==> src/rtl/clock_edge_monitor.sv <==
// ---------------------------------------------------------------------------
// clock_edge_monitor
//
// Receive-side companion to the board clock divider. A slow toggling signal
// from another clock domain (or a pin) is synchronised into clk_in. Each
// synchronised edge produces a one-cycle rise or fall pulse. The distance
// between successive edges is measured in clk_in cycles and compared against
// the expected divider setting. A small FSM reports lock once enough
// consecutive intervals fall within tolerance. It also raises a sticky
// "lost" flag whenever an established lock is dropped.
//
// Ports:
//   clk_in        system clock
//   rst           asynchronous, active-high reset
//   sig_in        slow signal, asynchronous to clk_in
//   clear_lost    single-cycle clear of the sticky lost flag
//   rise_pulse    one-cycle pulse per synchronised rising edge
//   fall_pulse    one-cycle pulse per synchronised falling edge
//   half_period   last measured edge-to-edge interval in clk_in cycles
//   period_valid  one-cycle pulse when half_period updates
//   locked        high while the interval is stable within tolerance
//   lost          sticky: lock was lost since the last clear
// ---------------------------------------------------------------------------
module clock_edge_monitor #(
    parameter int EXP_HALF_PERIOD = 25_000_000,
    parameter int TOL             = 1024,
    parameter int LOCK_COUNT      = 4,
    parameter int SYNC_STAGES     = 2,
    localparam int MAX            = EXP_HALF_PERIOD + TOL + 1,
    localparam int CW             = $clog2(MAX + 1)
) (
    input  logic          clk_in,
    input  logic          rst,
    input  logic          sig_in,
    input  logic          clear_lost,
    output logic          rise_pulse,
    output logic          fall_pulse,
    output logic [CW-1:0] half_period,
    output logic          period_valid,
    output logic          locked,
    output logic          lost
);

    localparam int GW = $clog2(LOCK_COUNT + 1);

    localparam logic [CW-1:0] MAX_C  = CW'(MAX);
    localparam logic [CW-1:0] LO_C   = CW'((EXP_HALF_PERIOD > TOL) ? (EXP_HALF_PERIOD - TOL) : 0);
    localparam logic [CW-1:0] HI_C   = CW'(EXP_HALF_PERIOD + TOL);
    localparam logic [GW-1:0] LAST_G = GW'(LOCK_COUNT - 1);

    typedef enum logic [1:0] {
        IDLE,
        ACQUIRE,
        LOCKED
    } state_t;

    state_t                 state;
    logic [SYNC_STAGES-1:0] sync_ff;
    logic                   prev_ff;
    logic [CW-1:0]          cnt;
    logic [GW-1:0]          good_cnt;

    logic sync_last;
    logic edge_evt;
    logic timeout;
    logic good_interval;
    logic lose_lock;

    assign sync_last = sync_ff[SYNC_STAGES-1];
    assign edge_evt  = sync_last ^ prev_ff;

    // The counter saturates at MAX. Sitting at MAX without a new edge means
    // the source has stopped toggling. An edge that lands exactly when cnt
    // reaches MAX is still measured, and it is out of tolerance by construction.
    assign timeout       = (cnt == MAX_C) && !edge_evt;
    assign good_interval = (cnt >= LO_C) && (cnt <= HI_C);

    // A lock is lost either by a bad interval or by the source going silent.
    assign lose_lock = (state == LOCKED) && ((edge_evt && !good_interval) || timeout);

    // Synchroniser, edge pulses, interval counter, lock FSM and sticky lost
    // flag all share one register block so that every output is registered
    // and lines up on the same clock edge as the rise/fall pulse.
    always_ff @(posedge clk_in or posedge rst) begin
        if (rst) begin
            state        <= IDLE;
            sync_ff      <= '0;
            prev_ff      <= 1'b0;
            cnt          <= '0;
            good_cnt     <= '0;
            rise_pulse   <= 1'b0;
            fall_pulse   <= 1'b0;
            half_period  <= '0;
            period_valid <= 1'b0;
            locked       <= 1'b0;
            lost         <= 1'b0;
        end else begin
            sync_ff    <= {sync_ff[SYNC_STAGES-2:0], sig_in};
            prev_ff    <= sync_last;
            rise_pulse <= edge_evt & sync_last;
            fall_pulse <= edge_evt & ~sync_last;

            if (edge_evt) begin
                cnt <= CW'(1);
            end else if (cnt != MAX_C) begin
                cnt <= cnt + 1'b1;
            end

            // A new loss outranks a simultaneous clear so the event is never hidden.
            if (lose_lock) begin
                lost <= 1'b1;
            end else if (clear_lost) begin
                lost <= 1'b0;
            end

            period_valid <= 1'b0;

            case (state)
                IDLE: begin
                    // The first edge only starts the timing reference.
                    if (edge_evt) begin
                        state    <= ACQUIRE;
                        good_cnt <= '0;
                    end
                end

                ACQUIRE: begin
                    if (edge_evt) begin
                        half_period  <= cnt;
                        period_valid <= 1'b1;
                        if (good_interval) begin
                            if (good_cnt == LAST_G) begin
                                state    <= LOCKED;
                                locked   <= 1'b1;
                                good_cnt <= '0;
                            end else begin
                                good_cnt <= good_cnt + 1'b1;
                            end
                        end else begin
                            good_cnt <= '0;
                        end
                    end else if (timeout) begin
                        state    <= IDLE;
                        good_cnt <= '0;
                    end
                end

                LOCKED: begin
                    if (edge_evt) begin
                        half_period  <= cnt;
                        period_valid <= 1'b1;
                        if (!good_interval) begin
                            state    <= ACQUIRE;
                            locked   <= 1'b0;
                            good_cnt <= '0;
                        end
                    end else if (timeout) begin
                        state  <= IDLE;
                        locked <= 1'b0;
                    end
                end

                default: begin
                    state    <= IDLE;
                    locked   <= 1'b0;
                    good_cnt <= '0;
                end
            endcase
        end
    end

endmodule

==> config.mk <==
export PLATFORM = asap7
export DESIGN_NAME = clock_edge_monitor
export DESIGN_NICKNAME = d
export VERILOG_FILES = /design/src/rtl/clock_edge_monitor.sv
export SDC_FILE = /design/constraint.sdc
export NUM_CORES = 1
export LEC_CHECK = 0
export BUFFER_PORTS_ARGS = -buffer_cell BUFx2_ASAP7_75t_R
export CAP_MARGIN = 15
export CORE_MARGIN = 2
export CORE_UTILIZATION = 47
export CORNER = BC
export CTS_CLUSTER_SIZE = 24
export DETAILED_ROUTE_END_ITERATION = 10
export GPL_ROUTABILITY_DRIVEN = 0
export PLACE_DENSITY = 0.68
export SETUP_SLACK_MARGIN = 5.0
export SLEW_MARGIN = 20
export SYNTH_ARGS = -nofsm -noshare
export SYNTH_HDL_FRONTEND = slang
export SYNTH_SLANG_ARGS = --single-unit
==> constraint.sdc <==
# times in ps, capacitances in fF
create_clock -name clk_in -period 710 [get_ports clk_in]
set_clock_uncertainty 10 [all_clocks]
set_input_delay 71 -clock clk_in [delete_from_list [all_inputs] [get_ports clk_in]]
set_output_delay 71 -clock clk_in [all_outputs]
set_load 1 [all_outputs]
# After elaboration in Yosys (flattened, before gate mapping)
# Index checks and enable logic that the tools add are counted.
[word_totals]
regBits = 63
[op_classes]
add_sub_neg = 2
magnitude_cmp = 2
n_eq_ne = 16
n_mux = 29
bitwise = 5
reduce_logical = 15
[ops]
columns = ["operator", "count"]
rows = [
  ["$mux W25", 2],
  ["$add A25 B1 Y25 const B", 1],
  ["$eq A25 B25 Y1 const B", 1],
  ["$ge A25 B25 Y1 const B", 1],
  ["$le A25 B25 Y1 const B", 1],
  ["$ne A25 B25 Y1 const B", 1],
  ["$mux W3", 7],
  ["$ne A3 B3 Y1 const B", 5],
  ["$mux W2", 7],
  ["$ne A2 B2 Y1 const B", 6],
  ["$mux W1", 10],
  ["$pmux W3 S3", 1],
  ["$reduce_and A4 Y1", 2],
  ["$pmux W2 S3", 1],
  ["$reduce_and A6 Y1", 1],
  ["$logic_and A1 B1 Y1", 4],
  ["$reduce_bool A2 Y1", 2],
  ["$add A3 B1 Y3 const B", 1],
  ["$eq A3 B2 Y1 const B", 1],
  ["$pmux W1 S3", 1],
  ["$and A1 B1 Y1", 2],
  ["$eq A2 B1 Y1 const B", 1],
  ["$eq A2 B2 Y1 const B", 1],
  ["$logic_not A1 Y1", 2],
  ["other kinds (6)", 7],
]

# Depth between registers and ports, before layout
# Gate-level depths: netlist of run 1.
[depth]
word_depth = 7
mapped_depth = 9
depth_no_buf = 7

# Worst setup path after synthesis of run 1
# Ideal clock, no wire load.
[synth_path]
kind = "register to register"
start = "reg cnt[3]"
end = "reg cnt[24]"
setup_time_ps = 14.6
arrival_time_ps = 277.5
required_time_ps = 685.4
path_slack_ps = 408.0
path_stages_with_launch = 10
n_path_buf = 2
synth_period_minus_slack_ps = 302.0
path_cell_list = "DFFASRHQNx1 > BUFx6f > OR5x1 > OR5x2 > OR5x1 > BUFx3 > OR3x1 > OR2x2 > XOR2x2 > AND2x4"
[synth_between]
elab_chain_cells = 3
word_cells_on_any_way = 5
[synth_rtl]
columns = ["element", "line", "source"]
rows = [
  ["start, declared", "60", "logic [CW-1:0] cnt;"],
  ["start signal, assigned", "106", "cnt <= cnt + 1'b1;"],
  ["$add A25 B1 Y25", "106", ""],
  ["$mux W25", "105", "end else if (cnt != MAX_C) begin"],
  ["$mux W25", "103", "if (edge_evt) begin"],
]
# Several ways; a longest one is shown, not always the timed one. The select of a mux whose other input is x is not followed.
# A chain may end at the register's enable or synchronous reset.

# Final worst setup path of run 1
[layout_path]
start = "reg cnt[0]"
end = "reg cnt[24]"
# The elaborated chain is that of the path after synthesis.

==> results.yml, run 1 <==
cts:
  clkLatencyLatePin_ps: 45
  cts_root_buffer: "BUFx2"
  numCtsBuffers: 9
  cts.sink_count: 63
  cts_hold_buf: 0
  htreeDepth: 3
  clk_pin_slew_ps: 23
  cts_buffer_depth: 2
  cts_resized: 0
  cts_setup_buffers: 0
  cts_tree: "done"
sta:
  tns_ps: 0
  fin_crit_sh_pct: 46.3
  period_needed_ps: 329
  relSlewSlack_pct: 36.2
  maxSlewViolCount: 0
  rsz0062_at_grt: "false"
  fmax_mhz: 3040
  hold_slack_ps: 12.4
  setup_slack_ps: 381
  setup_viol: 0
  hold_viol_final: 0
  worst_slew_pin_slew_ps: 204
hold_path:
  hold_class: "in2reg"
  holdCritStartpoint: "sig_in"
  holdPathEnd: "sync_ff[0]"
  hold_path_depth: 1
routing:
  drtAntennaViolNets: 0
  wl_m2_microns: 299
  drt_pass1_iterations: 2
  vias: 2835
  wl_per_cell_microns: 1.52
  wl_m4_microns: 43
  routed_wl_microns: 719
  drtIter0Drc: 122
  dr_wl_m3_microns: 357
  routed_via_density: 6.01
  drcViolationCount: 0
global_route:
  grt_pass1_vias: 2559
  grt_pass1_wl_microns: 1210
  grtUsageTotal_pct: 4.75
  grt_max_degree: 64
  overflow: 0
floorplan:
  pin_count: 34
  die_area_sq_um: 191
  fp-row-count: 35
  initial_core_util_pct: 49.3
  die_h_microns: 13.8
  die_w_microns: 13.8
  core_sq_um: 91.9
cells_and_area:
  fin_nets: 401
  final_core_util_pct: 57.4
  antenna_cells: 0
  stdcell_area_sq_um: 52.7
  drive_above_1_share_pct: 29.6
  final_cells: 472
  final_cell_mix: "DFFASRHQNx1 (63), TIEHIx1 (63), INVx1 (45), BUFx2 (44), NAND2x1 (39)"
  area_delta_synth_final_pct: 16.4
outcome:
  outcome: "finished, final reports clean"
placement:
  dp_slack_ps: 387
  place_inst: 456
  hpwlAfterDp_microns: 515
  placed_area_sq_um: 50.9
  numPortBuffers: 33
power:
  p_leak_nw: 23.8
  vdd_ir_drop_max_uv: 1160
  p_total_mw: 0.254
  powerDensity_nw_per_um2: 4820
yosys:
  ys_warn_count: 1
  synth_area_sq_um: 45.3
  synthCells: 310
  seq_area_frac_synth_pct: 52.8
  synth_cell_types: 30
  async_reset_ff_share_pct: 100
  synthFlopType: "DFFASRHQNx1"
  syn_avg_cell_area_sq_um: 0.146
  synth-seq-cells: 63
job:
  cap_violations: 0
critical_path:
  critical_path_class: "reg2reg"
  cp.arrival_ps: 350
  rrSetupSlack_ps: 381
  r2r_start: "cnt[0]"
  worst-path-max-fanout: 9
  worstSetupStartpointType: "register"
  r2r.worst_path.cells: 7
  r2r_end: "cnt[24]"
  worstSetupEndpointType: "register"
  required_ps: 731
-- where the power goes --
group	leakage (nW)	switching [mW]	internal, mW	total (mW)
registers	6.83	0.00571	0.102	0.108
logic	15.6	0.0239	0.0208	0.0447
clock network	1.36	0.0459	0.0556	0.102
-- sequential cells by signal, indices dropped and copies added, names as in the netlist --
| register | count |
|---|---|
| prev_ff | 1 |
| cnt | 25 |
| half_period | 25 |
| state | 2 |
| lost | 1 |
| rise_pulse | 1 |
| sync_ff | 2 |
| locked | 1 |
| good_cnt | 3 |
| period_valid | 1 |
| fall_pulse | 1 |
-- routing by layer --
metal / part of all wire (%) / track usage, % / up-vias
M1: - / - / 1109
M2: 42 / 10.7 / 1585
M3: 50 / 9.17 / 109
M4: 6.0 / 1.71 / 32
M5: 2.5 / 1.67 / 0
M6: 0 / 0 / 0
M7: 0 / 0 / -
-- layout make-up --
| class | instances | area [sq um] |
|---|---|---|
| clock inverter | 1 | 0.0729 |
| multi-input combinational | 180 | 17.7 |
| tie | 63 | 2.76 |
| fill | 537 | 39.2 |
| tap | 70 | 2.04 |
| clock buffer | 15 | 1.68 |
| sequential | 63 | 23.9 |
| timing repair buffer | 34 | 2.49 |
| inverter | 46 | 2.03 |
-- cells by family after synthesis --
group | Yosys count | share of synthesized area [%]
and+or+nand+nor | 120 | 24.2
buffers and inverters | 66 | 7.95
DFF | 63 | 52.8
AOI/OAI and AO/OA | 52 | 12.1
xor gates and xnor gates | 8 | 2.83
other | 1 | 0.0966
-- cells in the mapped netlist, types with 2 or more instances --
master	count	area, sq um
AND2x2	12	1.05
OR5x1	4	0.467
BUFx3	4	0.350
NOR2x1	4	0.350
XNOR2x2	2	0.321
OR2x2	15	1.31
OR3x1	11	0.962
AND4x1	4	0.408
BUFx2	15	1.09
AND3x1	23	2.01
INVx1	46	2.01
XOR2x2	6	0.962
OR4x1	2	0.204
AO21x1	9	0.787
NAND2x1	39	3.41
AND5x1	3	0.350
OAI21x1	8	0.933
DFFASRHQNx1	63	23.9
OA21x2	29	2.96
-- how the worst max path moves through the flow --
stage,from,endpoint,slack [ps],depth (start not counted)
after floorplan,cnt[3],cnt[24],408,9
after global placement,cnt[0],cnt[24],390,7
after detailed placement,cnt[0],cnt[24],387,7
after CTS,cnt[0],cnt[24],383,7
after global routing,cnt[0],cnt[24],375,7
final,cnt[0],cnt[24],381,7
-- worst max-delay path: stages (launching register included) --
cell and delay (ps):
DFFASRHQNx1 66, OR5x1 45, OR5x2 50, OR5x1 50
OR3x1 31, OR2x2 21, XOR2x2 25, AND2x4 13
No activity file was read; power rests on OpenSTA's default activity.
==> inputs of run 2 (changes only) <==
- clock period: 710 -> 330 ps (I/O delays scaled with it)
==> run 2 against run 1 <==
Compared with the run above: routed wire length is the same; via count grew 2.7%; first-iteration DRC count shrank 27%; clock power grew 95%; critical path type unchanged; highest routed layer unchanged.
==> results.yml, run 2 (synthesis results as in run 1) <==
sta:
  tns_ps: 0
  maxSlewViolCount: 0
  setup_viol: 0
  fmax_mhz: 3370
  period_needed_ps: 297
  worst_slew_pin_slew_ps: 219
  fin_crit_sh_pct: 89.9
  hold_viol_final: 0
  relSlewSlack_pct: 31.5
  rsz0062_at_grt: "false"
global_route:
  grt_max_degree: 64
  overflow: 0
  grt_pass1_vias: 2607
  grt_pass1_wl_microns: 1220
  grtUsageTotal_pct: 4.70
cells_and_area:
  final_cells: 484
  num-fill-cells: 498
  fin_nets: 413
  multi_input_area_sq_um: 17.7
  final_cell_mix: "DFFASRHQNx1 (63), TIEHIx1 (63), BUFx2 (47), INVx1 (45), NAND2x1 (39)"
  antenna_cells: 0
  final_core_util_pct: 58.2
  area_delta_synth_final_pct: 18.1
  stdcell_area_sq_um: 53.5
  seqCellArea_sq_um: 23.9
  reg_top3: "cnt (25), half_period (25), good_cnt (3)"
  drive_above_1_share_pct: 31.6
critical_path:
  r2r_start: "cnt[4]"
  r2r.worst_path.cells: 7
  cp.arrival_ps: 319
  cp-startpoint: "cnt[4]"
  worst-path-max-fanout: 7
  rrSetupSlack_ps: 33
  r2r_end: "cnt[20]"
  critical_path_class: "reg2reg"
  required_ps: 353
  worstSetupStartpointType: "register"
  worstSetupEndpointType: "register"
floorplan:
  die_h_microns: 13.8
  core_sq_um: 91.9
  die_area_sq_um: 191
  initial_core_util_pct: 49.3
  pin_count: 34
  fp-row-count: 35
  die_w_microns: 13.8
hold_path:
  holdPathEnd: "lost"
  hold_path_depth: 4
  holdCritStartpoint: "clear_lost"
  hold_class: "in2reg"
power:
  powerDensity_nw_per_um2: 9960
  vdd_ir_drop_max_uv: 3700
  p_leak_nw: 24.5
routing:
  vias: 2911
  drcViolationCount: 0
  drt_pass1_iterations: 2
  drtIter0Drc: 89
  routed_via_density: 6.01
  drtAntennaViolNets: 0
  routed_wl_microns: 719
  wl_per_cell_microns: 1.49
cts:
  cts_resized: 0
  cts.sink_count: 63
  htreeDepth: 3
  cts_root_buffer: "BUFx2"
  clkLatencyLatePin_ps: 45
  numCtsBuffers: 9
  cts_tree: "done"
  cts_buffer_depth: 2
  clk_pin_slew_ps: 24
placement:
  placed_area_sq_um: 51.6
  hpwlAfterDp_microns: 521
  numPortBuffers: 33
  place_inst: 463
outcome:
  outcome: "finished, final reports clean"
job:
  cap_violations: 0
run 2: cell types whose count changed in the layout (fill, tap and decap cells not counted):
cell,previous run,this run
INVx4,0,2
BUFx12,3,1
BUFx3,1,8
BUFx2,44,47
BUFx8,1,2
INVx3,1,2
run 2: report_power, final:
| group | total (mW) | internal [mW] | switching [mW] |
|---|---|---|---|
| clock network | 0.199 | 0.0907 | 0.108 |
| registers | 0.226 | 0.219 | 0.00659 |
| logic | 0.108 | 0.0491 | 0.0590 |
| total | 0.533 | 0.359 | 0.174 |
run 2: timing repair:
item,4_1_cts,5_1_grt
hold buffers,5,0
endpoints found under the setup margin,0,0
setup buffers,0,0
hold endpoints to repair,2,0
run 2: final cells by class:
type                            count  area share, %
Tie cell                           63           5.15
Timing Repair Buffer               46           6.49
Clock buffer                       12           2.32
Multi-Input combinational cell    180           33.2
Sequential cell                    63           44.7
Clock inverter                      4          0.600
Tap cell                           70           3.82
Inverter                           46           3.79
run 2: worst max path at each step:
stage              end  cells after the start  slack (ps)
6_report       cnt[20]                      7          33
4_1_cts        cnt[20]                      7          34
5_1_grt        cnt[20]                      7          26
3_5_place_dp   cnt[20]                      7          38
2_1_floorplan  cnt[24]                      9          28
3_3_place_gp   cnt[20]                      7          39
run 2: metal layers:
metal  vias up  wire length, microns  global-route usage, %  part of all wire (%)
M1        1133                     -                      -                     -
M6           0                     0                      0                     0
M5           0                    15                   1.29                   2.1
M4          27                    58                   1.61                   8.1
M7           -                     0                      0                     0
M2        1606                   286                   10.7                    40
M3         145                   359                   9.35                    50
run 2: through the flow:
stage | setup WS, ps | power (mW) | hold WS (ps)
5_1_grt | 26.0 | 0.554 | 0.760
2_1_floorplan | 28.0 | 0.315 | 13.0
3_3_place_gp | 38.9 | 0.339 | 21.4
6_report | 33.4 | 0.533 | 3.13
3_5_place_dp | 37.6 | 0.340 | 22.3
4_1_cts | 34.0 | 0.537 | 1.45
run 2: worst max-delay path, stage by stage, from the launching register on:
cell and delay [ps]:
DFFASRHQNx1 54, OR5x1 44, OR5x2 50, OR5x1 36, BUFx3 20, OR3x1 28, XOR2x2 27, AND2x2 14
==> inputs of run 3 (changes only) <==
- clock period: 330 -> 320 ps (I/O delays scaled with it)
==> run 3 against run 2 <==
Compared with the run above: critical path depth unchanged; largest power group unchanged; register-to-register slack got worse by 9.5 ps; worst setup slack worse by 9.5 ps; clock power grew 2%; maximum frequency grew 0.16%; flip-flop and latch count stayed put; non-clock buffer count grew 1; combinational power increased by 4%; global-route usage rose by 0.11 points; hold slack improved by 6.4 ps; critical path type unchanged.
==> results.yml, run 3 (synthesis results as in run 1) <==
routing:
  vias: 2854
  drcViolationCount: 0
  routed_via_density: 5.88
  drtAntennaViolNets: 0
  routed_wl_microns: 729
  drtIter0Drc: 97
  drt_pass1_iterations: 4
  wl_per_cell_microns: 1.50
critical_path:
  worst-path-max-fanout: 7
  r2r.worst_path.cells: 7
  cp.buffers_inverters: 1
  path_cells: "OR5x1 -> OR5x2 -> OR5x1 -> BUFx3 -> OR3x1 -> XOR2x2 -> AND2x2"
  rrSetupSlack_ps: 24
  critPathTopFamily: "simple AND/OR/NAND/NOR gates"
  max_stage_delay_ps: 54
  path_depth: 7
  worstSetupStartpointType: "register"
  cp.arrival_ps: 320
  slowest_stage: "DFFASRHQNx1"
  critPathMostFrequentCell: "OR5x1"
  critical_path_class: "reg2reg"
  required_ps: 344
  worstSetupEndpointType: "register"
power:
  comb_power_share_pct: 20.4
  p_leak_nw: 24.5
  p_int_mw: 0.374
  netSwitchingFraction_pct: 31.6
  power_frac_seq_pct: 42.5
  vdd_ir_drop_max_uv: 2990
  powerDensity_nw_per_um2: 10200
  switching_power_mw: 0.173
  clkPwrFrac_pct: 37.1
sta:
  tns_ps: 0
  period_needed_ps: 296
  maxSlewViolCount: 0
  fin_crit_sh_pct: 92.5
  relSlewSlack_pct: 36.9
  worst_slew_pin_slew_ps: 202
  fmax_mhz: 3380
  rsz0062_at_grt: "false"
  hold_viol_final: 0
  hold_slack_ps: 9.49
  setup_viol: 0
global_route:
  grt_pass1_wl_microns: 1230
  overflow: 0
  grtUsageTotal_pct: 4.81
  grt_max_degree: 64
  grt_pass1_vias: 2656
cts:
  cts_tree: "done"
  clk_pin_slew_ps: 23
  cts_buffer_depth: 2
  cts_root_buffer: "BUFx2"
  numCtsBuffers: 9
  clkLatencyLatePin_ps: 45
  cts.sink_count: 63
  htreeDepth: 3
cells_and_area:
  final_cell_mix: "DFFASRHQNx1 (63), TIEHIx1 (63), BUFx2 (50), INVx1 (45), NAND2x1 (39)"
  reg_top3: "cnt (25), half_period (25), good_cnt (3)"
  final_cells: 485
  area_delta_synth_final_pct: 18.2
  fin_nets: 414
  antenna_cells: 0
  drive_above_1_share_pct: 31.8
floorplan:
  die_w_microns: 13.8
  initial_core_util_pct: 49.3
  die_h_microns: 13.8
  core_sq_um: 91.9
  fp-row-count: 35
  die_area_sq_um: 191
  pin_count: 34
job:
  cap_violations: 0
hold_path:
  hold_path_depth: 4
  hold_class: "in2reg"
outcome:
  outcome: "finished, final reports clean"
placement:
  place_inst: 463
  numPortBuffers: 33
  hpwlAfterDp_microns: 526
## run 3: cell count changes in the layout (fill, tap and decap cells not counted)
| cell | before | now |
|---|---|---|
| BUFx2 | 47 | 50 |
| INVx4 | 2 | 0 |
## run 3: path summary, 6_finish.rpt
check,end,start
setup / recovery,cnt[20],cnt[4]
hold / removal,sync_ff[0],sig_in
setup reg to reg,cnt[20],cnt[4]
hold reg to reg,sync_ff[1],sync_ff[0]
max in group asynchronous,lost,rst
min in group asynchronous,half_period[13],rst
## run 3: what timing repair did
item / in CTS / in global routing
gates resized for setup: 0 / 0
endpoints found under the hold margin: 2 / 1
setup buffers: 0 / 0
hold buffers: 5 / 1
## run 3: stage by stage
| step | area, sq um | setup WS [ps] | total power, mW | utilization [%] |
|---|---|---|---|---|
| 2_1_floorplan | 48.0 | 18.0 | 0.324 | - |
| 6_report | 53.5 | 23.9 | 0.547 | 58.3 |
| 4_1_cts | 53.5 | 23.5 | 0.550 | 58.2 |
| 3_3_place_gp | 51.6 | 28.7 | 0.350 | 56.1 |
| 3_5_place_dp | 51.6 | 26.6 | 0.351 | 56.1 |
| 5_1_grt | 53.5 | 16.3 | 0.569 | 58.3 |
## run 3: power by group through the flow
stage                     Sequential (mW)  Combinational, mW  Clock (mW)
after floorplan                     0.238             0.0863           0
after global placement              0.239              0.111           0
after detailed placement            0.239              0.112           0
after CTS                           0.233              0.113       0.204
after global routing                0.234              0.120       0.215
final                               0.233              0.112       0.203
## run 3: per-layer routing
layer / vias to the layer above / wire length, microns / global-route usage (%)
M1: 1135 / - / -
M2: 1569 / 299 / 10.7
M3: 116 / 360 / 9.53
M4: 34 / 51 / 1.67
M5: 0 / 18 / 1.61
M6: 0 / 0 / 0
M7: - / 0 / 0
## run 3: final cells by class
cell class	instances	area [sq um]
fill	523	38.3
clock buffer	14	1.39
multi-input combinational	180	17.7
timing repair buffer	47	3.54
sequential	63	23.9
clock inverter	2	0.146
tie	63	2.76
tap	70	2.04
inverter	46	2.03
## run 3: worst reg2reg max path, stage by stage (launching register included)
cell,delay (ps)
DFFASRHQNx1,54
OR5x1,45
OR5x2,50
OR5x1,37
BUFx3,20
OR3x1,29
XOR2x2,27
AND2x2,14
